This run uses the IHP SG13G2 PDK with a modified .lib file. The gates' delay, capacitance and power values were changed, so the results differ from those of the original IHP SG13G2. The other PDK files (.lef, .gds, wire RC) are unchanged.

===== src/rtl/video_text_render_pkg.sv =====
// Shared types and field positions for the text-mode display memory and render pipeline.
package video_text_render_pkg;

  typedef logic [15:0] disp_addr_t;
  typedef logic [15:0] disp_data_t;
  typedef logic [3:0]  color_t;

  localparam int DISP_CHAR_LSB  = 0;
  localparam int DISP_FORE_LSB  = 8;
  localparam int DISP_BACK_LSB  = 12;
  localparam int RENDER_LATENCY = 3;

endpackage


===== src/rtl/video_text_render_sync_delay.sv =====
// N-stage shift register that keeps timing strobes aligned with a fixed-latency pixel pipeline.
module video_sync_delay #(
  parameter int STAGES = 3,
  parameter int WIDTH  = 3
) (
  input  logic             clk,
  input  logic             reset_n,
  input  logic [WIDTH-1:0] d_i,
  output logic [WIDTH-1:0] q_o
);

  logic [WIDTH-1:0] pipe_q [STAGES];

  always_ff @(posedge clk or negedge reset_n) begin
    if (!reset_n) begin
      for (int i = 0; i < STAGES; i++) pipe_q[i] <= '0;
    end else begin
      pipe_q[0] <= d_i;
      for (int i = 1; i < STAGES; i++) pipe_q[i] <= pipe_q[i-1];
    end
  end

  assign q_o = pipe_q[STAGES-1];

endmodule


===== src/rtl/video_text_render.sv =====
// Text-mode renderer: raster-scans character/attribute memory, fetches glyph rows from the
// font ROM and emits one 4-bit color index per pixel, three cycles behind the timing inputs.
module video_text_render
  import video_text_render_pkg::*;
#(
  parameter int TEXT_COLS = 80,
  parameter int TEXT_ROWS = 30,
  parameter int FONT_H    = 16,
  parameter int FONT_W    = 8
) (
  input  logic        clk,
  input  logic        reset_n,
  input  logic        visible_i,
  input  logic        hsync_i,
  input  logic        vsync_i,
  input  logic        eof_i,
  input  disp_addr_t  disp_base_i,
  output logic        rd_en_o,
  output disp_addr_t  rd_addr_o,
  input  disp_data_t  rd_data_i,
  output logic [11:0] font_addr_o,
  input  logic [7:0]  font_data_i,
  output color_t      color_o,
  output logic        visible_o,
  output logic        hsync_o,
  output logic        vsync_o
);

  localparam int              CW        = $clog2(TEXT_COLS + 1);
  localparam logic [CW-1:0]   COLS_C    = CW'(TEXT_COLS);
  localparam logic [3:0]      SCAN_LAST = 4'(FONT_H - 1);

  if (FONT_W != 8 || FONT_H < 1 || FONT_H > 16 || (FONT_H & (FONT_H - 1)) != 0 ||
      TEXT_ROWS < 1) begin : g_param_check
    $error("video_text_render: unsupported text geometry");
  end

  logic          armed_q;
  logic [2:0]    x_q, x_d;
  logic [CW-1:0] col_q, col_d;
  logic [3:0]    scan_q, scan_d;
  disp_addr_t    line_base_q, line_base_d;

  logic          active_p0, first_p0, inr_p0, line_end;
  logic          vld_p1_q, first_p1_q, inr_p1_q, rd_p1_q;
  logic [3:0]    scan_p1_q;
  logic          vld_p2_q, first_p2_q, inr_p2_q;
  color_t        fore_p2_q, back_p2_q;
  logic [7:0]    shift_q, shift_d;
  color_t        fore_q, fore_d, back_q, back_d;
  color_t        color_q, color_d;
  logic [2:0]    sync_q;

  // Stage 0: addressing. armed_q holds off rendering after reset until visible has been low.
  assign active_p0 = visible_i & armed_q;
  assign first_p0  = (x_q == 3'd0);
  assign inr_p0    = (col_q < COLS_C);
  assign rd_en_o   = active_p0 & first_p0 & inr_p0;
  assign rd_addr_o = rd_en_o ? line_base_q + disp_addr_t'(col_q) : '0;
  assign line_end  = vld_p1_q & ~visible_i;

  always_comb begin
    x_d         = x_q;
    col_d       = col_q;
    scan_d      = scan_q;
    line_base_d = line_base_q;
    if (eof_i) begin
      x_d         = '0;
      col_d       = '0;
      scan_d      = '0;
      line_base_d = disp_base_i;
    end else if (line_end) begin
      x_d   = '0;
      col_d = '0;
      if (scan_q == SCAN_LAST) begin
        scan_d      = '0;
        line_base_d = line_base_q + disp_addr_t'(TEXT_COLS);
      end else begin
        scan_d = scan_q + 4'd1;
      end
    end else if (active_p0) begin
      x_d = x_q + 3'd1;
      if (x_q == 3'd7 && inr_p0) col_d = col_q + CW'(1);
    end
  end

  // Stage 1: glyph row lookup from the returned character code.
  assign font_addr_o = rd_p1_q ? {rd_data_i[DISP_CHAR_LSB +: 8], scan_p1_q} : '0;

  // Stage 2: shifter loads on a cell's first pixel, otherwise walks toward the MSB.
  always_comb begin
    shift_d = first_p2_q ? font_data_i : {shift_q[6:0], 1'b0};
    fore_d  = first_p2_q ? fore_p2_q : fore_q;
    back_d  = first_p2_q ? back_p2_q : back_q;
    color_d = '0;
    if (vld_p2_q && inr_p2_q) color_d = shift_d[7] ? fore_d : back_d;
  end

  always_ff @(posedge clk or negedge reset_n) begin
    if (!reset_n) begin
      armed_q     <= 1'b0;
      x_q         <= '0;
      col_q       <= '0;
      scan_q      <= '0;
      line_base_q <= '0;
      vld_p1_q    <= 1'b0;
      first_p1_q  <= 1'b0;
      inr_p1_q    <= 1'b0;
      rd_p1_q     <= 1'b0;
      vld_p2_q    <= 1'b0;
      first_p2_q  <= 1'b0;
      inr_p2_q    <= 1'b0;
      color_q     <= '0;
    end else begin
      armed_q     <= armed_q | ~visible_i;
      x_q         <= x_d;
      col_q       <= col_d;
      scan_q      <= scan_d;
      line_base_q <= line_base_d;
      vld_p1_q    <= active_p0;
      first_p1_q  <= first_p0;
      inr_p1_q    <= inr_p0;
      rd_p1_q     <= rd_en_o;
      vld_p2_q    <= vld_p1_q;
      first_p2_q  <= first_p1_q;
      inr_p2_q    <= inr_p1_q;
      color_q     <= color_d;
    end
  end

  always_ff @(posedge clk) begin
    scan_p1_q <= scan_q;
    if (rd_p1_q) begin
      fore_p2_q <= rd_data_i[DISP_FORE_LSB +: 4];
      back_p2_q <= rd_data_i[DISP_BACK_LSB +: 4];
    end
    shift_q <= shift_d;
    fore_q  <= fore_d;
    back_q  <= back_d;
  end

  assign color_o = color_q;

  video_sync_delay #(
    .STAGES (RENDER_LATENCY),
    .WIDTH  (3)
  ) u_sync_delay (
    .clk     (clk),
    .reset_n (reset_n),
    .d_i     ({visible_i, hsync_i, vsync_i}),
    .q_o     (sync_q)
  );

  assign {visible_o, hsync_o, vsync_o} = sync_q;

endmodule


===== config.mk =====
export PLATFORM = ihp-sg13g2
export DESIGN_NAME = video_text_render
export DESIGN_NICKNAME = d
export VERILOG_FILES = /design/src/rtl/video_text_render_pkg.sv /design/src/rtl/video_text_render_sync_delay.sv /design/src/rtl/video_text_render.sv
export SDC_FILE = /design/constraint.sdc
export NUM_CORES = 1
export LEC_CHECK = 0
export ABC_CLOCK_PERIOD_IN_PS = 2900
export BUFFER_PORTS_ARGS = -buffer_cell sg13g2_buf_2
export CAP_MARGIN = 20
export CORE_MARGIN = 20
export CORE_UTILIZATION = 50
export CTS_CLUSTER_DIAMETER = 50
export DETAILED_ROUTE_END_ITERATION = 6
export LIB_FILES = /design/modified/sg13g2_stdcell_typ_1p20V_25C.lib
export PLACE_DENSITY = 0.75
export SYNTH_ARGS = -nofsm -noshare
export SYNTH_HDL_FRONTEND = slang
export SYNTH_HIERARCHICAL = 1
export SYNTH_SLANG_ARGS = --single-unit

===== constraint.sdc =====
create_clock -name clk -period 2.9 [get_ports clk]
set_input_delay 0.87 -clock clk [delete_from_list [all_inputs] [get_ports clk]]
set_output_delay 0.87 -clock clk [all_outputs]
set_load 0.05 [all_outputs]

===== ihp-sg13g2_excerpts/config.mk =====
# Some lines of ihp-sg13g2/config.mk
# The design's config.mk overrides what is set with ?=.
export DONT_USE_CELLS += \
sg13g2_lgcp_1 \
sg13g2_sighold \
sg13g2_slgcp_1 \
sg13g2_dfrbp_2
export IO_PLACER_V ?= Metal2
export IO_PLACER_H ?= Metal3
export CORE_MARGIN ?= 17.5
export PLACE_DENSITY ?= 0.65
export MIN_ROUTING_LAYER    ?= Metal2
export MAX_ROUTING_LAYER    ?= Metal5

===== ihp-sg13g2_excerpts/tech.lef =====
# Some lines of ihp-sg13g2/lef/sg13g2_tech.lef
LAYER Metal1
  TYPE ROUTING ;
  DIRECTION HORIZONTAL ;
  PITCH 0.42 ;
  WIDTH 0.16 ;
END Metal1
LAYER Metal2
  TYPE ROUTING ;
  DIRECTION VERTICAL ;
  PITCH 0.48 ;
  WIDTH 0.20 ;
END Metal2
LAYER Metal3
  TYPE ROUTING ;
  DIRECTION HORIZONTAL ;
  PITCH 0.42 ;
  WIDTH 0.20 ;
END Metal3
LAYER Metal4
  TYPE ROUTING ;
  DIRECTION VERTICAL ;
  PITCH 0.48 ;
  WIDTH 0.20 ;
END Metal4
LAYER Metal5
  TYPE ROUTING ;
  DIRECTION HORIZONTAL ;
  PITCH 0.42 ;
  WIDTH 0.20 ;
END Metal5
# Some lines of ihp-sg13g2/lef/sg13g2_stdcell.lef
SITE CoreSite
  CLASS CORE ;
  SIZE 0.48 BY 3.78 ;
END CoreSite

===== ihp-sg13g2_excerpts/setRC.tcl =====
# Some lines of ihp-sg13g2/setRC.tcl
# Resistance in kohm and capacitance in pF, per um of wire. Final timing uses extracted values instead.
set_layer_rc -layer Metal2 -resistance 2.53519E-03 -capacitance 1.69121E-04
set_layer_rc -layer Metal3 -resistance 1.54329E-03 -capacitance 1.82832E-04
set_layer_rc -layer Metal4 -resistance 6.31424E-04 -capacitance 1.66454E-04
set_layer_rc -layer Metal5 -resistance 6.84051E-04 -capacitance 8.57431E-05
set_wire_rc -signal -resistance 2.07259E-03 -capacitance 1.73072E-04
set_wire_rc -clock -resistance 2.48603E-03 -capacitance 1.44812E-04

===== ihp-sg13g2_excerpts/modified/cells.lib =====
/* modified .lib: these are not the original PDK's values */
/* Excerpt of the modified library that the flow read. It holds, for a selection of cell families,
   the type with the most instances after synthesis of run 1. Some cells of the worst setup path
   after layout of run 1 are included. Some of that path's arcs have their delay table, with only
   the index points near the path's slews and loads. Where several tables fit an arc's edges, the
   slowest sets its delay; tables that set no delay on this path are left out. Further tables are
   examples, with their first few index points only. Other cells, attributes and tables are omitted.
   */
/* /design/modified/sg13g2_stdcell_typ_1p20V_25C.lib (modified) */
library (sg13g2_stdcell_typ_1p20V_25C) {
  delay_model : table_lookup;
  capacitive_load_unit (1,pf);
  leakage_power_unit : "1pW";
  time_unit : "1ns";
  voltage_unit : "1V";
  input_threshold_pct_fall : 50;
  input_threshold_pct_rise : 50;
  nom_voltage : 1.2;
  output_threshold_pct_fall : 50;
  output_threshold_pct_rise : 50;
  slew_lower_threshold_pct_fall : 20;
  slew_lower_threshold_pct_rise : 20;
  slew_upper_threshold_pct_fall : 80;
  slew_upper_threshold_pct_rise : 80;
  power_lut_template (POWER_7x7ds1) {
    variable_1 : input_transition_time;
    variable_2 : total_output_net_capacitance;
  }
  lu_table_template (TIMING_DELAY_7x7ds1) {
    variable_1 : input_net_transition;
    variable_2 : total_output_net_capacitance;
  }
  power_lut_template (passive_POWER_7x1ds1) {
    variable_1 : input_transition_time;
  }
  cell (sg13g2_a21oi_1) {
    area : 9.072;
    cell_leakage_power : 99.595;
    pin (Y) {
      direction : "output";
      function : "!((A1*A2)+B1)";
      max_capacitance : 0.3;
      timing () {
        related_pin : "A1";
        timing_sense : negative_unate;
        timing_type : combinational;
        cell_rise (TIMING_DELAY_7x7ds1) {
          index_1 ("0.0186, 0.0966, 0.174");
          index_2 ("0.001, 0.0234, 0.039");
          values ( \
            "0.0473793, 0.18049, 0.271423", \
            "0.0733743, 0.213274, 0.304635", \
            "0.087604, 0.240837, 0.333361" \
          );
        }
      }
    }
    pin (A1) {
      direction : "input";
      capacitance : 0.00298378;
    }
    pin (A2) {
      direction : "input";
      capacitance : 0.003019;
    }
    pin (B1) {
      direction : "input";
      capacitance : 0.00284951;
    }
  }
  cell (sg13g2_and2_1) {
    area : 9.072;
    cell_leakage_power : 134.858;
    pin (X) {
      direction : "output";
      function : "(A*B)";
      max_capacitance : 0.3;
      timing () {
        related_pin : "A";
        timing_sense : positive_unate;
        timing_type : combinational;
        cell_rise (TIMING_DELAY_7x7ds1) {
          index_1 ("0.0186, 0.0966");
          index_2 ("0.001, 0.0234");
          values ( \
            "0.08022, 0.163449", \
            "0.11917, 0.203576" \
          );
        }
      }
    }
    pin (A) {
      direction : "input";
      capacitance : 0.0029748;
    }
    pin (B) {
      direction : "input";
      capacitance : 0.00296726;
    }
  }
  cell (sg13g2_buf_1) {
    area : 7.2576;
    cell_leakage_power : 103.698;
    pin (X) {
      direction : "output";
      function : "A";
      max_capacitance : 0.3;
    }
    pin (A) {
      direction : "input";
      capacitance : 0.00251236;
    }
  }
  cell (sg13g2_buf_2) {
    area : 9.072;
    pin (X) {
      direction : "output";
      function : "A";
      max_capacitance : 0.6;
      timing () {
        related_pin : "A";
        timing_sense : positive_unate;
        timing_type : combinational;
        cell_rise (TIMING_DELAY_7x7ds1) {
          index_1 ("0.0186, 0.0966, 0.174, 0.3294");
          index_2 ("0.001, 0.0468, 0.078");
          values ( \
            "0.0532649, 0.119892, 0.161469", \
            "0.088833, 0.156487, 0.198018", \
            "0.111846, 0.180908, 0.222502", \
            "0.145152, 0.218231, 0.259149" \
          );
        }
      }
    }
    pin (A) {
      direction : "input";
      capacitance : 0.00290738;
    }
  }
  cell (sg13g2_dfrbpq_1) {
    area : 48.9888;
    cell_leakage_power : 387.992;
    pin (Q) {
      direction : "output";
      function : "IQ";
      max_capacitance : 0.3;
      timing () {
        related_pin : "CLK";
        timing_sense : non_unate;
        timing_type : rising_edge;
        cell_rise (TIMING_DELAY_7x7ds1) {
          index_1 ("0.0186, 0.0966, 0.174");
          index_2 ("0.001, 0.0234");
          values ( \
            "0.228216, 0.323472", \
            "0.283069, 0.379165", \
            "0.320546, 0.416465" \
          );
        }
      }
    }
    pin (CLK) {
      direction : "input";
      capacitance : 0.00252041;
      internal_power () {
        rise_power (passive_POWER_7x1ds1) {
          index_1 ("0.0186, 0.0966, 0.174");
          values ( \
            "0.0124829, 0.0120464, 0.0120762" \
          );
        }
      }
    }
    pin (D) {
      direction : "input";
      capacitance : 0.00129185;
    }
    pin (RESET_B) {
      direction : "input";
      capacitance : 0.00462886;
    }
    ff (IQ,IQN) {
      clear : "RESET_B'";
      clocked_on : "CLK";
      next_state : "D";
    }
  }
  cell (sg13g2_inv_1) {
    area : 5.4432;
    cell_leakage_power : 74.3438;
    pin (Y) {
      direction : "output";
      function : "!(A)";
      max_capacitance : 0.3;
      timing () {
        related_pin : "A";
        timing_sense : negative_unate;
        timing_type : combinational;
        cell_rise (TIMING_DELAY_7x7ds1) {
          index_1 ("0.0186, 0.0966");
          index_2 ("0.001, 0.0234");
          values ( \
            "0.0213873, 0.0882928", \
            "0.0414267, 0.132474" \
          );
        }
      }
    }
    pin (A) {
      direction : "input";
      capacitance : 0.00249468;
    }
  }
  cell (sg13g2_mux2_1) {
    area : 18.144;
    cell_leakage_power : 278.363;
    pin (X) {
      direction : "output";
      function : "(!S*A0)+(S*A1)";
      max_capacitance : 0.3;
      timing () {
        related_pin : "S";
        timing_sense : negative_unate;
        timing_type : combinational;
        when : "(A0 * !A1)";
        cell_fall (TIMING_DELAY_7x7ds1) {
          index_1 ("0.174, 0.3294");
          index_2 ("0.001, 0.0234, 0.039");
          values ( \
            "0.258976, 0.347265, 0.396038", \
            "0.299868, 0.388282, 0.436922" \
          );
        }
      }
      internal_power () {
        related_pin : "S";
        rise_power (POWER_7x7ds1) {
          index_1 ("0.0186, 0.0966, 0.174");
          index_2 ("0.001, 0.0234");
          values ( \
            "0.0107106, 0.0111597", \
            "0.0106028, 0.0110291", \
            "0.010566, 0.0109088" \
          );
        }
      }
    }
    pin (A0) {
      direction : "input";
      capacitance : 0.00328105;
    }
    pin (A1) {
      direction : "input";
      capacitance : 0.00340384;
    }
    pin (S) {
      direction : "input";
      capacitance : 0.00595937;
    }
  }
  cell (sg13g2_nand2_1) {
    area : 7.2576;
    cell_leakage_power : 108.057;
    pin (Y) {
      direction : "output";
      function : "!(A*B)";
      max_capacitance : 0.3;
    }
    pin (A) {
      direction : "input";
      capacitance : 0.00346312;
    }
    pin (B) {
      direction : "input";
      capacitance : 0.00357374;
    }
  }
  cell (sg13g2_nand3_1) {
    area : 9.072;
    pin (Y) {
      direction : "output";
      function : "!(A*B*C)";
      max_capacitance : 0.3;
      timing () {
        related_pin : "A";
        timing_sense : negative_unate;
        timing_type : combinational;
        cell_fall (TIMING_DELAY_7x7ds1) {
          index_1 ("0.0186, 0.0966");
          index_2 ("0.001, 0.0234, 0.039");
          values ( \
            "0.0619407, 0.254143, 0.385361", \
            "0.097883, 0.306084, 0.43805" \
          );
        }
      }
    }
    pin (A) {
      direction : "input";
      capacitance : 0.00345572;
    }
    pin (B) {
      direction : "input";
      capacitance : 0.00361139;
    }
    pin (C) {
      direction : "input";
      capacitance : 0.003575;
    }
  }
  cell (sg13g2_nor2_1) {
    area : 7.2576;
    cell_leakage_power : 75.4604;
    pin (Y) {
      direction : "output";
      function : "!(A+B)";
      max_capacitance : 0.3;
    }
    pin (A) {
      direction : "input";
      capacitance : 0.00386166;
    }
    pin (B) {
      direction : "input";
      capacitance : 0.00370721;
    }
  }
  cell (sg13g2_nor2_2) {
    area : 10.8864;
    pin (Y) {
      direction : "output";
      function : "!(A+B)";
      max_capacitance : 0.3;
      timing () {
        related_pin : "A";
        timing_sense : negative_unate;
        timing_type : combinational;
        cell_rise (TIMING_DELAY_7x7ds1) {
          index_1 ("0.0966, 0.174, 0.3294");
          index_2 ("0.001, 0.0234");
          values ( \
            "0.0821738, 0.179336", \
            "0.0977134, 0.210556", \
            "0.11612, 0.260013" \
          );
        }
      }
    }
    pin (A) {
      direction : "input";
      capacitance : 0.00737022;
    }
    pin (B) {
      direction : "input";
      capacitance : 0.00711749;
    }
  }
  cell (sg13g2_o21ai_1) {
    area : 9.072;
    cell_leakage_power : 120.308;
    pin (Y) {
      direction : "output";
      function : "!((A1+A2)*B1)";
      max_capacitance : 0.3;
      timing () {
        related_pin : "A1";
        timing_sense : negative_unate;
        timing_type : combinational;
        cell_rise (TIMING_DELAY_7x7ds1) {
          index_1 ("0.0966, 0.174");
          index_2 ("0.001, 0.0234");
          values ( \
            "0.133488, 0.358445", \
            "0.159438, 0.397271" \
          );
        }
      }
    }
    pin (A1) {
      direction : "input";
      capacitance : 0.00448416;
    }
    pin (A2) {
      direction : "input";
      capacitance : 0.004443;
    }
    pin (B1) {
      direction : "input";
      capacitance : 0.00426881;
    }
  }
  cell (sg13g2_or2_1) {
    area : 9.072;
    cell_leakage_power : 85.0223;
    pin (X) {
      direction : "output";
      function : "(A+B)";
      max_capacitance : 0.3;
      timing () {
        related_pin : "A";
        timing_sense : positive_unate;
        timing_type : combinational;
        cell_rise (TIMING_DELAY_7x7ds1) {
          index_1 ("0.0186, 0.0966, 0.174");
          index_2 ("0.001, 0.0234");
          values ( \
            "0.060876, 0.132128", \
            "0.101013, 0.17283", \
            "0.126897, 0.199653" \
          );
        }
      }
    }
    pin (A) {
      direction : "input";
      capacitance : 0.00311063;
    }
    pin (B) {
      direction : "input";
      capacitance : 0.00289437;
    }
  }
  cell (sg13g2_tiehi) {
    area : 7.2576;
    cell_leakage_power : 80.1312;
    pin (L_HI) {
      direction : "output";
      function : "1";
    }
  }
  cell (sg13g2_xnor2_1) {
    area : 14.5152;
    cell_leakage_power : 181.133;
    pin (Y) {
      direction : "output";
      function : "!(A^B)";
      max_capacitance : 0.3;
      timing () {
        related_pin : "A";
        timing_sense : non_unate;
        timing_type : combinational;
        cell_rise (TIMING_DELAY_7x7ds1) {
          index_1 ("0.0186, 0.0966, 0.174");
          index_2 ("0.001, 0.0234");
          values ( \
            "0.0718029, 0.246068", \
            "0.108158, 0.28853", \
            "0.130742, 0.325204" \
          );
        }
      }
      internal_power () {
        related_pin : "B";
        rise_power (POWER_7x7ds1) {
          index_1 ("0.0186, 0.0966, 0.174");
          index_2 ("0.001, 0.0234, 0.039");
          values ( \
            "0.0104206, 0.0103773, 0.0101409", \
            "0.00997889, 0.0101854, 0.0101352", \
            "0.0099862, 0.0102037, 0.0101316" \
          );
        }
      }
    }
    pin (A) {
      direction : "input";
      capacitance : 0.00697102;
    }
    pin (B) {
      direction : "input";
      capacitance : 0.0063095;
    }
  }
}

(results with the modified .lib)
; ---- The excerpt's cells in the synthesized netlist of run 1
[synth_cells_by_type]
columns = lib_cell, n, area_um2
row1 = dfrbpq_1, 78, 3821.1
row2 = nor2_1, 45, 326.6
row3 = mux2_1, 31, 562.5
row4 = o21ai_1, 28, 254.0
row5 = nand2_1, 27, 196.0
row6 = xnor2_1, 26, 377.4
row7 = and2_1, 24, 217.7
row8 = buf_1, 10, 72.6
row9 = nand3_1, 9, 81.6
row10 = a21oi_1, 7, 63.5
row11 = inv_1, 6, 32.7
row12 = or2_1, 4, 36.3
row13 = buf_2, 3, 27.2
row14 = tiehi, 1, 7.3
row15 = types not in the excerpt (20), 79, 1012.3
row16 = all cells, 378, 7088.7

; ---- Slew, load and delay along the final worst setup path of run 1
; Loads are pin plus wire capacitance. Wire resistance can move a delay away from a plain table lookup.
[layout_path_start]
kind = register to output
launch_clk_at_ns = 0.3245
[layout_path_arcs]
columns = lib_cell, arc, edges, wire_delay_in_ns, in_slew_ns, load_cap_pF, arc_delay_ns
row1 = dfrbpq_1, CLK to Q, rise to rise, 0.0000, 0.0332, 0.0147, 0.2968
row2 = buf_2, A to X, rise to rise, 0.0001, 0.0994, 0.0406, 0.1476
row3 = nand3_1, A to Y, rise to fall, 0.0006, 0.0878, 0.0159, 0.2307
row4 = nor2_2, A to Y, fall to rise, 0.0002, 0.2230, 0.0079, 0.1413
row5 = nand3_1, A to Y, rise to fall, 0.0000, 0.0928, 0.0058, 0.1404
row6 = o21ai_1, A1 to Y, fall to rise, 0.0000, 0.1132, 0.0088, 0.2178
row7 = mux2_1, S to X, rise to fall, 0.0001, 0.1846, 0.0043, 0.2748
row8 = buf_2, A to X, fall to fall, 0.0000, 0.0522, 0.0524, 0.1374
[layout_path_end]
t_arrival_ns = 1.9130
required_ns = 2.0300
setup_slack_ns = 0.1170

(results with the modified .lib)
==> results of run 1 <==
final cells by class:
type	instances	area, um^2
fillers	662	4750
repair buffers	143	1210
flip-flops and latches	78	3840
multi-input cells	269	3000
inverters	7	39.9
clock buffers	19	406
tie cells	27	196
worst min path at each step:
stage                                   to  slack [ns]
detailed placement  u_sync_delay/pipe_q[4]        0.27
CTS                 u_sync_delay/pipe_q[4]        0.28
global route        u_sync_delay/pipe_q[4]        0.29
finish              u_sync_delay/pipe_q[4]        0.28
global placement       u_sync_delay/q_o[2]        0.27
floorplan                       first_p2_q        0.27
repair_timing:
| action | in CTS | in global routing |
|---|---|---|
| hold endpoints to repair | 0 | 0 |
| cloned | 0 | 0 |
| hold buffers | 0 | 0 |
| endpoints found under the setup margin | 9 | 10 |
| setup buffers | 2 | 18 |
| pin swaps | 2 | 11 |
| resized for setup | 5 | 29 |
sequential cells by signal, indices dropped and copies added, names as in the netlist, 3 cells and up:
signal               cells
col_q                    7
u_sync_delay/q_o         3
fore_p2_q                4
back_p2_q                4
line_base_q             16
back_q                   4
color_o                  4
u_sync_delay/pipe_q      6
x_q                      3
fore_q                   4
scan_q                   4
shift_q                  7
scan_p1_q                4
report_power, final:
part,internal (mW),switching [mW]
sequential,1.77,0.0391
combinational,0.157,0.193
clock,0.495,0.263
total,2.42,0.496
cell families (layout without fill, tap and decap cells):
kind of cell	after synthesis	in the layout
compound gates	47	47
mux	31	31
simple gates	155	155
buf+inv	30	169
other cells	1	27
xor+xnor	36	36
flops	78	78
through the flow:
step | worst slack [ns] | total power [mW]
after floorplan | -0.323 | 2.05
after CTS | -0.0627 | 2.92
after global placement | 0.0438 | 2.15
after detailed placement | 0.00436 | 2.16
after global routing | -0.0295 | 3.01
final | 0.117 | 2.92
layer usage:
layer | GRT usage | up-vias
Metal3 | 0.107 | 97
Metal2 | 0.178 | 1348
Metal5 | 0 | -
Metal4 | 0 | 2
Metal1 | - | 1654
cell usage in the layout, fill, tap and decap left out, types with 16 or more instances in the layout:
| master | count |
|---|---|
| and2_1 | 22 |
| buf_1 | 54 |
| buf_2 | 90 |
| buf_8 | 16 |
| dfrbpq_1 | 66 |
| mux2_1 | 31 |
| nand2_1 | 26 |
| nor2_1 | 38 |
| o21ai_1 | 28 |
| tiehi | 27 |
| xnor2_1 | 26 |
==> impl_metrics.prom, run 1 <==
# TYPE chip_impl_metric gauge
chip_impl_info{name="status",value="finished with violations"} 1
chip_impl_info{name="violations",value="max-fanout violations"} 1
chip_impl_metric{name="fin_hold_ws",unit="ns"} 0.282
chip_impl_metric{name="syn_area_per_cell",unit="um^2"} 18.8
chip_impl_metric{name="clock_tree.htree_level_count",unit=""} 4
chip_impl_metric{name="worst-path-stages",unit=""} 7
chip_impl_info{name="topRoutingLayerUsed",value="Metal5"} 1
chip_impl_metric{name="worst_skew_pair.late_latency",unit="ns"} 0.33
chip_impl_metric{name="path_max_fanout",unit=""} 6
chip_impl_metric{name="fp-row-count",unit=""} 30
chip_impl_metric{name="drive_above_1_share",unit=""} 0.262
chip_impl_metric{name="synth_simple_gate_area_share",unit=""} 0.194
chip_impl_metric{name="pin_count",unit=""} 82
chip_impl_info{name="hp-class",value="reg -> reg"} 1
chip_impl_metric{name="tightestPinTransition",unit="ns"} 0.348
chip_impl_metric{name="cts_inserted_buffers",unit=""} 17
chip_impl_metric{name="grt_max_degree",unit=""} 17
chip_impl_metric{name="tns",unit="ns"} 0
chip_impl_metric{name="detail_route.iter0.violations",unit=""} 163
chip_impl_metric{name="detail_route.wirelength",unit="um"} 12800
chip_impl_metric{name="number_of_max_fanout_violations_in_the_final_report",unit=""} 1
chip_impl_metric{name="grt_antenna_before_repair",unit=""} 0
chip_impl_metric{name="xor_xnor_cell_area_share_of_the_yosys_netlist",unit=""} 0.0737
chip_impl_metric{name="via_count",unit=""} 3101
chip_impl_metric{name="synth.ff_latch_count",unit=""} 78
chip_impl_info{name="worst_setup_path_endpoint",value="rd_addr_o[14]"} 1
chip_impl_metric{name="mappedNetlistArea",unit="um^2"} 7090
chip_impl_info{name="ys_dominant_reg_cell",value="dfrbpq_1"} 1
chip_impl_metric{name="max-vdd-ir-drop",unit="mV"} 3.95
chip_impl_metric{name="finish.instance_area",unit="um^2"} 8690
chip_impl_metric{name="die_width",unit="um"} 159
chip_impl_metric{name="grtUsageTotal",unit=""} 0.0692
chip_impl_info{name="synth_comb_area_leader",value="simple AND/OR/NAND/NOR gates"} 1
chip_impl_metric{name="floorplan.die_area",unit="um^2"} 25300
chip_impl_metric{name="finalWorstPathRequiredPeriod",unit="ns"} 2.78
chip_impl_metric{name="first_global_vias",unit=""} 3102
chip_impl_metric{name="areaGrowthSynthToFinish",unit="%"} 22.7
chip_impl_metric{name="grt_overflow_total",unit=""} 0
chip_impl_metric{name="finalSetupViolations",unit=""} 0
chip_impl_metric{name="number_of_detailed_routing_iterations_run_before_antenna_repair",unit=""} 4
chip_impl_metric{name="powerDensity",unit="nW/um^2"} 336
chip_impl_metric{name="fp.coreArea",unit="um^2"} 13400
chip_impl_info{name="kind_of_end_point_of_the_critical_path",value="primary output"} 1
chip_impl_metric{name="wire_per_inst",unit="um"} 23.6
chip_impl_metric{name="worst-r2r-cell-count",unit=""} 6
chip_impl_info{name="worstReg2RegEnd",value="line_base_q[13]"} 1
chip_impl_info{name="critPathTopFamily",value="simple AND/OR/NAND/NOR gates"} 1
chip_impl_info{name="synth_largest_area_cell",value="dfrbpq_1"} 1
chip_impl_metric{name="timing.reg2reg.setup_slack",unit="ns"} 1.07
chip_impl_metric{name="timing_max_transition_violations_final",unit=""} 0
chip_impl_info{name="clockRootBuffer",value="buf_4"} 1
chip_impl_info{name="yosys-top-cells-area",value="dfrbpq_1 (54%), mux2_1 (7.9%), xnor2_1 (5.3%)"} 1
chip_impl_metric{name="critical_path_buf_inv_count",unit=""} 2
chip_impl_metric{name="dp_hpwl",unit="um"} 9810
chip_impl_metric{name="ant_nets",unit=""} 0
chip_impl_metric{name="worst-endpoint-arrival",unit="ns"} 1.91
chip_impl_metric{name="drv.max_cap_violation_count",unit=""} 0
chip_impl_metric{name="finalNonFillerCells",unit=""} 543
chip_impl_metric{name="finalCritPeriodShare",unit=""} 0.960
chip_impl_metric{name="metal4_wirelength",unit="um"} 527
chip_impl_metric{name="place_inst",unit=""} 504
chip_impl_metric{name="dr_wl_metal3",unit="um"} 5520
chip_impl_metric{name="synth.distinct_cells",unit=""} 34
chip_impl_info{name="timing.setup.critical_path_class",value="reg -> out"} 1
chip_impl_metric{name="die_h",unit="um"} 159
chip_impl_metric{name="yosys_warnings",unit=""} 4
chip_impl_metric{name="drt-metal2-wl",unit="um"} 6760
chip_impl_metric{name="floorplan.initialDensity",unit=""} 0.527
chip_impl_metric{name="worst_path_largest_cell_delay",unit="ns"} 0.30
chip_impl_metric{name="diodes",unit=""} 0
chip_impl_metric{name="timing.max_slew.rel_slack",unit=""} 0.861
chip_impl_metric{name="crit_required",unit="ns"} 2.03
chip_impl_metric{name="cts_max_path_buffers",unit=""} 2
chip_impl_metric{name="sequential_fraction_of_the_synthesis_area",unit=""} 0.539
chip_impl_metric{name="synth-compound-area-share",unit=""} 0.0673
chip_impl_info{name="synthMostInstantiatedCell",value="dfrbpq_1"} 1
chip_impl_metric{name="port_buffers",unit=""} 81
chip_impl_metric{name="placedInstanceArea",unit="um^2"} 8040
chip_impl_info{name="crit_path_start_kind",value="flop"} 1
chip_impl_info{name="critical_path.slowest_cell",value="dfrbpq_1"} 1
chip_impl_metric{name="clkTransAtPathRegs",unit="ns"} 0.03
chip_impl_metric{name="well_tap_count",unit=""} 0
chip_impl_metric{name="place.gp.congestion",unit=""} 0.574
chip_impl_metric{name="post_synth_inst_count",unit=""} 378
chip_impl_metric{name="numClockSinks",unit=""} 78
chip_impl_metric{name="grt_pass1_wl",unit="um"} 20100
chip_impl_info{name="tritoncts",value="done"} 1
chip_impl_metric{name="muxShareOfSynthArea",unit=""} 0.0793
chip_impl_metric{name="number_of_hold_slack_violations_in_the_final_timing_report",unit=""} 0
chip_impl_metric{name="nets",unit=""} 589
chip_impl_metric{name="final_core_utilization",unit=""} 0.647
chip_impl_metric{name="max_clock_freq",unit="MHz"} 359
chip_impl_info{name="timing.critical_path.cells",value="buf_2 -> nand3_1 -> nor2_2 -> nand3_1 -> o21ai_1 -> mux2_1 -> buf_2"} 1
chip_impl_metric{name="min_delay_path_depth",unit=""} 0
chip_impl_metric{name="total_leakage_power",unit="nW"} 433
chip_impl_info{name="reg2reg_from",value="vld_p1_q"} 1
chip_impl_info{name="synthTopCellsByCount",value="dfrbpq_1 (78), nor2_1 (45), mux2_1 (31)"} 1
chip_impl_info{name="worstHoldStart",value="u_sync_delay/pipe_q[7]"} 1
chip_impl_metric{name="yosys.area.top_type_share",unit=""} 0.539
chip_impl_metric{name="route.detailed.vias_per_inst",unit=""} 5.71
chip_impl_info{name="worst_setup_path_startpoint",value="line_base_q[12]"} 1
chip_impl_metric{name="fin_skew",unit="ns"} 0.00635
chip_impl_metric{name="detail_route.drc_violations",unit=""} 0
Note: power is estimated with default switching activity, not from simulation.
==> run 2, diff against run 1 <==
- ABC_AREA: not set -> 1
(results with the modified .lib)
==> run 2 against run 1 <==
  * The run still ends with max-fanout violations unresolved
  * Die area fell by 3.6%
  * Synthesized area fell by 4.8%
  * Count of clock-buffer cells in the layout did not move
  * Clock power rose by 0.5%
  * Cell count rose by 6.8%
  * Sequential share of layout area rose by 1.3 points
  * Worst hold slack improved by 0.0017 ns
  * Worst setup slack got worse by 0.070 ns
  * Largest cell class unchanged
  * Highest routed layer is now Metal4
==> impl_metrics.prom, run 2 <==
# TYPE chip_impl_metric gauge
chip_impl_metric{name="yosys.area.top_type_share",unit=""} 0.566
chip_impl_info{name="hp-class",value="reg -> reg"} 1
chip_impl_metric{name="critical_path_buf_inv_count",unit=""} 5
chip_impl_metric{name="synth.distinct_cells",unit=""} 30
chip_impl_metric{name="finalNonFillerCells",unit=""} 580
chip_impl_info{name="global_route.peak_usage_layer",value="Metal2"} 1
chip_impl_metric{name="wire_per_inst",unit="um"} 20.8
chip_impl_metric{name="grt_overflow_total",unit=""} 0
chip_impl_info{name="crit_path_start_kind",value="flop"} 1
chip_impl_info{name="yosys-top-cells-area",value="dfrbpq_1 (57%), inv_1 (6.1%), nand2_1 (5.5%)"} 1
chip_impl_metric{name="finalSetupViolations",unit=""} 0
chip_impl_metric{name="number_of_hold_slack_violations_in_the_final_timing_report",unit=""} 0
chip_impl_info{name="synth_largest_area_cell",value="dfrbpq_1"} 1
chip_impl_metric{name="drv.max_cap_violation_count",unit=""} 0
chip_impl_metric{name="groute.layer.metal4.usage",unit=""} 0.000381
chip_impl_metric{name="grt_use_metal3",unit=""} 0.111
chip_impl_metric{name="route.detailed.vias_per_inst",unit=""} 5.12
chip_impl_metric{name="fp.coreArea",unit="um^2"} 13100
chip_impl_metric{name="finish.instance_area",unit="um^2"} 8420
chip_impl_metric{name="detail_route.iter0.violations",unit=""} 138
chip_impl_info{name="highest_count_cells_in_the_layout_ignoring_fill_and_taps",value="buf_2 (78), inv_1 (75), dfrbpq_1 (71)"} 1
chip_impl_metric{name="timing_max_transition_violations_final",unit=""} 0
chip_impl_metric{name="grtUsageTotal",unit=""} 0.0681
chip_impl_metric{name="fin_skew",unit="ns"} 0.00596
chip_impl_metric{name="mappedNetlistArea",unit="um^2"} 6750
chip_impl_info{name="critical_path.slowest_cell",value="dfrbpq_2"} 1
chip_impl_metric{name="xor_xnor_cell_area_share_of_the_yosys_netlist",unit=""} 0.0151
chip_impl_metric{name="timing.max_slew.rel_slack",unit=""} 0.865
chip_impl_metric{name="number_of_detailed_routing_iterations_run_before_antenna_repair",unit=""} 4
chip_impl_info{name="timing.critical_path.cells",value="or2_1 -> a21oi_2 -> inv_2 -> a21oi_2 -> inv_2 -> nand2_2 -> a21oi_2 -> nand2_2 -> a21oi_2 -> inv_4 -> nor2_2 -> buf_2 -> a21oi_2 -> nor2b_1 -> buf_4"} 1
chip_impl_metric{name="areaGrowthSynthToFinish",unit="%"} 24.7
chip_impl_metric{name="worst-endpoint-arrival",unit="ns"} 1.98
chip_impl_metric{name="sequential_fraction_of_the_synthesis_area",unit=""} 0.566
chip_impl_metric{name="fp-row-count",unit=""} 30
chip_impl_metric{name="yosys_warnings",unit=""} 4
chip_impl_metric{name="pin_count",unit=""} 82
chip_impl_metric{name="synth-compound-area-share",unit=""} 0.108
chip_impl_info{name="kind_of_end_point_of_the_critical_path",value="primary output"} 1
chip_impl_info{name="critPathTopFamily",value="simple AND/OR/NAND/NOR gates"} 1
chip_impl_metric{name="final_core_utilization",unit=""} 0.642
chip_impl_metric{name="path_max_fanout",unit=""} 4
chip_impl_metric{name="crit_required",unit="ns"} 2.03
chip_impl_metric{name="numClockSinks",unit=""} 78
chip_impl_metric{name="grt_pass1_wl",unit="um"} 18600
chip_impl_metric{name="synth_simple_gate_area_share",unit=""} 0.199
chip_impl_metric{name="place.gp.congestion",unit=""} 0.526
chip_impl_info{name="final_common_cell",value="buf_2"} 1
chip_impl_metric{name="placement.setup.worst_slack",unit="ns"} 0.157
chip_impl_info{name="timing.setup.critical_path_class",value="reg -> out"} 1
chip_impl_metric{name="total_power",unit="mW"} 2.86
chip_impl_metric{name="port_buffers",unit=""} 81
chip_impl_info{name="largest_register",value="line_base_q"} 1
chip_impl_metric{name="grt_max_degree",unit=""} 17
chip_impl_metric{name="diodes",unit=""} 0
chip_impl_metric{name="die_h",unit="um"} 156
chip_impl_metric{name="place_inst",unit=""} 544
chip_impl_metric{name="grt.metal2_usage",unit=""} 0.167
chip_impl_metric{name="well_tap_count",unit=""} 0
chip_impl_info{name="violations",value="max-fanout violations"} 1
chip_impl_metric{name="floorplan.initialDensity",unit=""} 0.514
chip_impl_info{name="layout_top_registers",value="line_base_q x16, col_q x7, shift_q x7"} 1
chip_impl_metric{name="tightestPinTransition",unit="ns"} 0.340
chip_impl_info{name="synth_comb_area_leader",value="simple AND/OR/NAND/NOR gates"} 1
chip_impl_info{name="timing.critical_path.mode_cell",value="a21oi_2"} 1
chip_impl_metric{name="synth.ff_latch_count",unit=""} 78
chip_impl_metric{name="first_global_vias",unit=""} 3039
chip_impl_metric{name="cts_max_path_buffers",unit=""} 2
chip_impl_metric{name="muxShareOfSynthArea",unit=""} 0.0269
chip_impl_metric{name="die_width",unit="um"} 156
chip_impl_metric{name="total_leakage_power",unit="nW"} 423
chip_impl_metric{name="metal4_wirelength",unit="um"} 160
chip_impl_metric{name="dp_hpwl",unit="um"} 9420
chip_impl_metric{name="cts_inserted_buffers",unit=""} 17
chip_impl_metric{name="worst_slack",unit="ns"} 0.0472
chip_impl_metric{name="syn_area_per_cell",unit="um^2"} 15.9
chip_impl_metric{name="tns",unit="ns"} 0
chip_impl_info{name="ys_dominant_reg_cell",value="dfrbpq_1"} 1
chip_impl_metric{name="detail_route.drc_violations",unit=""} 0
chip_impl_metric{name="fin_hold_ws",unit="ns"} 0.284
chip_impl_metric{name="post_synth_inst_count",unit=""} 424
chip_impl_metric{name="max_clock_freq",unit="MHz"} 351
chip_impl_metric{name="layout.filler_cells",unit=""} 662
chip_impl_metric{name="finalWorstPathRequiredPeriod",unit="ns"} 2.85
chip_impl_metric{name="max-vdd-ir-drop",unit="mV"} 3.88
chip_impl_metric{name="placedInstanceArea",unit="um^2"} 7770
chip_impl_metric{name="drt-metal2-wl",unit="um"} 6560
chip_impl_metric{name="ant_nets",unit=""} 0
chip_impl_info{name="synthTopCellsByCount",value="dfrbpq_1 (78), inv_1 (75), nand2_1 (51)"} 1
chip_impl_metric{name="via_count",unit=""} 2968
chip_impl_metric{name="detail_route.wirelength",unit="um"} 12100
chip_impl_metric{name="dr_wl_metal3",unit="um"} 5340
chip_impl_metric{name="number_of_max_fanout_violations_in_the_final_report",unit=""} 1
chip_impl_metric{name="powerDensity",unit="nW/um^2"} 339
chip_impl_metric{name="drive_above_1_share",unit=""} 0.266
chip_impl_info{name="tritoncts",value="done"} 1
chip_impl_metric{name="clkTransAtPathRegs",unit="ns"} 0.03
chip_impl_metric{name="nets",unit=""} 626
chip_impl_metric{name="worst_skew_pair.late_latency",unit="ns"} 0.33
chip_impl_metric{name="grt_antenna_before_repair",unit=""} 0
chip_impl_info{name="status",value="finished with violations"} 1
chip_impl_metric{name="finalCritPeriodShare",unit=""} 0.984
chip_impl_metric{name="clock_tree.htree_level_count",unit=""} 4
chip_impl_metric{name="largest_register_ff_count",unit=""} 16
chip_impl_info{name="synthMostInstantiatedCell",value="dfrbpq_1"} 1
chip_impl_metric{name="worst_path_largest_cell_delay",unit="ns"} 0.30
chip_impl_metric{name="floorplan.die_area",unit="um^2"} 24400
chip_impl_info{name="clockRootBuffer",value="buf_4"} 1
chip_impl_info{name="grt_setup_unrepaired",value="yes"} 1
-- run 2: cells by family (layout without fill, tap and decap cells) --
logic type / Yosys count / after routing
other cells: 1 / 27
xor+xnor: 7 / 7
buf+inv: 96 / 226
flops: 78 / 78
compound gates: 74 / 74
simple gates: 158 / 158
mux: 10 / 10
-- run 2: report_power, final --
part	switching [mW]	internal [mW]	total, mW
Combinational	0.186	0.124	0.309
Sequential	0.0301	1.75	1.78
Clock	0.268	0.495	0.763
-- run 2: what timing repair did --
action                     4_1_cts  5_1_grt
pin swaps                        5        9
setup endpoints to repair        7        8
resized for setup                7       19
setup buffers                    7       10
hold buffers                     0        0
-- run 2: path summary, 6_finish.rpt --
path,start,endpoint,slack [ns],cells after the start
max in group asynchronous,reset_n,inr_p1_q,1.48,4
worst max register to register,line_base_q[11],line_base_q[15],1.03,8
worst min-delay path,u_sync_delay/pipe_q[8],u_sync_delay/pipe_q[5],0.28,0
min in group asynchronous,reset_n,line_base_q[0],0.80,1
worst max-delay path,col_q[1],rd_addr_o[13],0.05,15
worst min register to register,u_sync_delay/pipe_q[8],u_sync_delay/pipe_q[5],0.28,0
-- run 2: per-layer routing --
metal,vias up,share of wire
Metal5,-,0
Metal4,0,0.013
Metal3,39,0.44
Metal2,1246,0.54
Metal1,1683,-
-- run 2: cell type report --
cell class | instances | area (um^2) | area share
flip-flops and latches | 78 | 3830 | 0.455
inverters | 83 | 470 | 0.0558
multi-input cells | 249 | 2420 | 0.287
clock buffers | 19 | 406 | 0.0483
tie cells | 27 | 196 | 0.0233
repair buffers | 124 | 1090 | 0.130
==> run 3, diff against run 2 <==
- RECOVER_POWER: not set -> 25
(results with the modified .lib)
==> run 3 against run 2 <==
  * The run still ends with max-fanout violations unresolved
  * Power about the same
  * Sequential power about the same
  * Core utilization down 0.055 points
  * Non-clock buffer count unchanged
  * Critical path depth unchanged
  * Wire length about the same
  * First-iteration DRC count down 14%
  * Design area about the same
  * Cell count unchanged
  * Die area unchanged
  * Critical endpoint unchanged
  * Largest cell class unchanged
==> impl_metrics.prom, run 3 (synthesis gave the netlist of run 2 again) <==
# TYPE chip_impl_metric gauge
chip_impl_metric{name="timing_max_transition_violations_final",unit=""} 0
chip_impl_metric{name="finalWorstPathRequiredPeriod",unit="ns"} 2.85
chip_impl_metric{name="drv.max_cap_violation_count",unit=""} 0
chip_impl_info{name="timing.hold.worst_endpoint",value="u_sync_delay/pipe_q[5]"} 1
chip_impl_metric{name="power_frac_comb",unit=""} 0.108
chip_impl_metric{name="cts_inserted_buffers",unit=""} 17
chip_impl_metric{name="tightestPinTransition",unit="ns"} 0.338
chip_impl_info{name="reg2reg_from",value="line_base_q[11]"} 1
chip_impl_info{name="kind_of_end_point_of_the_critical_path",value="primary output"} 1
chip_impl_info{name="worstHoldStart",value="u_sync_delay/pipe_q[8]"} 1
chip_impl_metric{name="die_h",unit="um"} 156
chip_impl_metric{name="floorplan.die_area",unit="um^2"} 24400
chip_impl_metric{name="power_switching_share",unit=""} 0.169
chip_impl_metric{name="ant_nets",unit=""} 0
chip_impl_metric{name="dp_hpwl",unit="um"} 9420
chip_impl_info{name="worstReg2RegEnd",value="line_base_q[15]"} 1
chip_impl_metric{name="worst_skew_pair.late_latency",unit="ns"} 0.33
chip_impl_metric{name="numClockSinks",unit=""} 78
chip_impl_info{name="layout_top_registers",value="line_base_q x16, col_q x7, shift_q x7"} 1
chip_impl_metric{name="max-vdd-ir-drop",unit="mV"} 3.88
chip_impl_metric{name="grt_antenna_before_repair",unit=""} 0
chip_impl_info{name="violations",value="max-fanout violations"} 1
chip_impl_metric{name="worst-endpoint-arrival",unit="ns"} 1.98
chip_impl_info{name="timing.setup.critical_path_class",value="reg -> out"} 1
chip_impl_metric{name="grt_overflow_total",unit=""} 0
chip_impl_metric{name="port_buffers",unit=""} 81
chip_impl_metric{name="diodes",unit=""} 0
chip_impl_metric{name="largest_register_ff_count",unit=""} 16
chip_impl_metric{name="detail_route.drc_violations",unit=""} 0
chip_impl_metric{name="cts_max_path_buffers",unit=""} 2
chip_impl_metric{name="powerDensity",unit="nW/um^2"} 339
chip_impl_metric{name="floorplan.initialDensity",unit=""} 0.514
chip_impl_metric{name="fin_skew",unit="ns"} 0.00595
chip_impl_metric{name="total_power",unit="mW"} 2.86
chip_impl_info{name="hp-class",value="reg -> reg"} 1
chip_impl_metric{name="p_clk_frac",unit=""} 0.267
chip_impl_info{name="clockRootBuffer",value="buf_4"} 1
chip_impl_metric{name="power.internal",unit="mW"} 2.37
chip_impl_metric{name="power_switching",unit="uW"} 484
chip_impl_metric{name="total_leakage_power",unit="nW"} 423
chip_impl_info{name="tritoncts",value="done"} 1
chip_impl_metric{name="well_tap_count",unit=""} 0
chip_impl_info{name="largest_register",value="line_base_q"} 1
chip_impl_metric{name="layout.filler_cells",unit=""} 664
chip_impl_metric{name="p_seq_frac",unit=""} 0.625
chip_impl_metric{name="drive_above_1_share",unit=""} 0.260
chip_impl_metric{name="worst-r2r-cell-count",unit=""} 8
chip_impl_metric{name="cts-hold-fix-buffers",unit=""} 0
chip_impl_metric{name="detail_route.iter0.violations",unit=""} 119
chip_impl_info{name="status",value="finished with violations"} 1
chip_impl_metric{name="grtUsageTotal",unit=""} 0.0681
chip_impl_metric{name="pin_count",unit=""} 82
chip_impl_metric{name="path_max_fanout",unit=""} 4
chip_impl_metric{name="wire_per_inst",unit="um"} 20.8
chip_impl_metric{name="first_global_vias",unit=""} 3039
chip_impl_metric{name="number_of_detailed_routing_iterations_run_before_antenna_repair",unit=""} 4
chip_impl_info{name="grt_setup_unrepaired",value="yes"} 1
chip_impl_info{name="crit_path_start_kind",value="flop"} 1
chip_impl_metric{name="min_delay_path_depth",unit=""} 0
chip_impl_metric{name="areaGrowthSynthToFinish",unit="%"} 24.6
chip_impl_info{name="final_common_cell",value="buf_2"} 1
chip_impl_metric{name="clkTransAtPathRegs",unit="ns"} 0.03
chip_impl_metric{name="timing.max_slew.rel_slack",unit=""} 0.865
chip_impl_metric{name="finalSetupViolations",unit=""} 0
chip_impl_metric{name="die_width",unit="um"} 156
chip_impl_metric{name="fp.coreArea",unit="um^2"} 13100
chip_impl_metric{name="route.detailed.vias_per_inst",unit=""} 5.12
chip_impl_info{name="highest_count_cells_in_the_layout_ignoring_fill_and_taps",value="buf_2 (76), inv_1 (75), dfrbpq_1 (71)"} 1
chip_impl_metric{name="max_clock_freq",unit="MHz"} 351
chip_impl_metric{name="final_core_utilization",unit=""} 0.641
chip_impl_metric{name="timing.reg2reg.setup_slack",unit="ns"} 1.03
chip_impl_metric{name="place.gp.congestion",unit=""} 0.526
chip_impl_metric{name="grt_pass1_wl",unit="um"} 18600
chip_impl_metric{name="finalCritPeriodShare",unit=""} 0.984
chip_impl_metric{name="crit_required",unit="ns"} 2.03
chip_impl_metric{name="grt_max_degree",unit=""} 17
chip_impl_metric{name="via_count",unit=""} 2967
chip_impl_metric{name="nets",unit=""} 626
chip_impl_metric{name="number_of_hold_slack_violations_in_the_final_timing_report",unit=""} 0
chip_impl_metric{name="clock_tree.htree_level_count",unit=""} 4
chip_impl_metric{name="number_of_max_fanout_violations_in_the_final_report",unit=""} 1
chip_impl_metric{name="detail_route.wirelength",unit="um"} 12100
chip_impl_metric{name="fp-row-count",unit=""} 30
run 3: worst max path at each step:
stage                   start            end  slack [ns]  depth (start not counted)
global route         col_q[1]  rd_addr_o[14]       -0.09                         15
finish               col_q[1]  rd_addr_o[13]        0.05                         15
floorplan            col_q[2]  rd_addr_o[12]      -0.001                          9
global placement    visible_i   rd_addr_o[7]        0.19                          8
detailed placement  visible_i  rd_addr_o[12]        0.16                          8
CTS                  col_q[1]  rd_addr_o[10]       0.006                         14
run 3: power groups by stage:
stage | Sequential (mW) | Clock (mW) | Combinational [mW]
floorplan | 1.80 | 0 | 0.190
CTS | 1.78 | 0.782 | 0.302
detailed placement | 1.80 | 0 | 0.299
global placement | 1.79 | 0 | 0.292
finish | 1.78 | 0.763 | 0.309
global route | 1.79 | 0.826 | 0.336
run 3: routing by layer:
| metal | routed length, um | GRT usage |
|---|---|---|
| Metal4 | 160 | 0.000381 |
| Metal3 | 5340 | 0.111 |
| Metal5 | 0 | 0 |
| Metal2 | 6560 | 0.167 |
run 3: through the flow:
stage / worst slack (ns) / area, um^2 / hold slack (ns) / cells / setup TNS (ns)
global route: -0.0931 / 8410 / 0.288 / 580 / -0.379
finish: 0.0473 / 8410 / 0.284 / 580 / 0
CTS: 0.00581 / 8250 / 0.278 / 570 / 0
detailed placement: 0.157 / 7770 / 0.272 / 544 / 0
global placement: 0.188 / 7770 / 0.271 / 544 / 0
floorplan: -0.00134 / 6940 / 0.271 / 450 / -0.00134
run 3: area by class of cell:
cell class,instances,area [um^2],share of cell area
multi-input cells,249,2410,0.287
clock buffers,19,406,0.0483
tie cells,27,196,0.0233
flip-flops and latches,78,3830,0.456
repair buffers,124,1090,0.130
inverters,83,470,0.0559
run 3: worst max-delay path, stage by stage (launching register included):
cell and delay [ns]:
dfrbpq_2 0.30, or2_1 0.13, a21oi_2 0.07, inv_2 0.05
a21oi_2 0.07, inv_2 0.04, nand2_2 0.08, a21oi_2 0.11
nand2_2 0.10, a21oi_2 0.13, inv_4 0.06, nor2_2 0.13
buf_2 0.11, a21oi_2 0.05, nor2b_1 0.11, buf_4 0.10
run 3: what timing repair did:
action,in CTS,in global routing
hold endpoints to repair,0,0
pin swaps,5,9
gates resized for setup,7,19
endpoints found under the setup margin,7,8
setup buffers,7,10
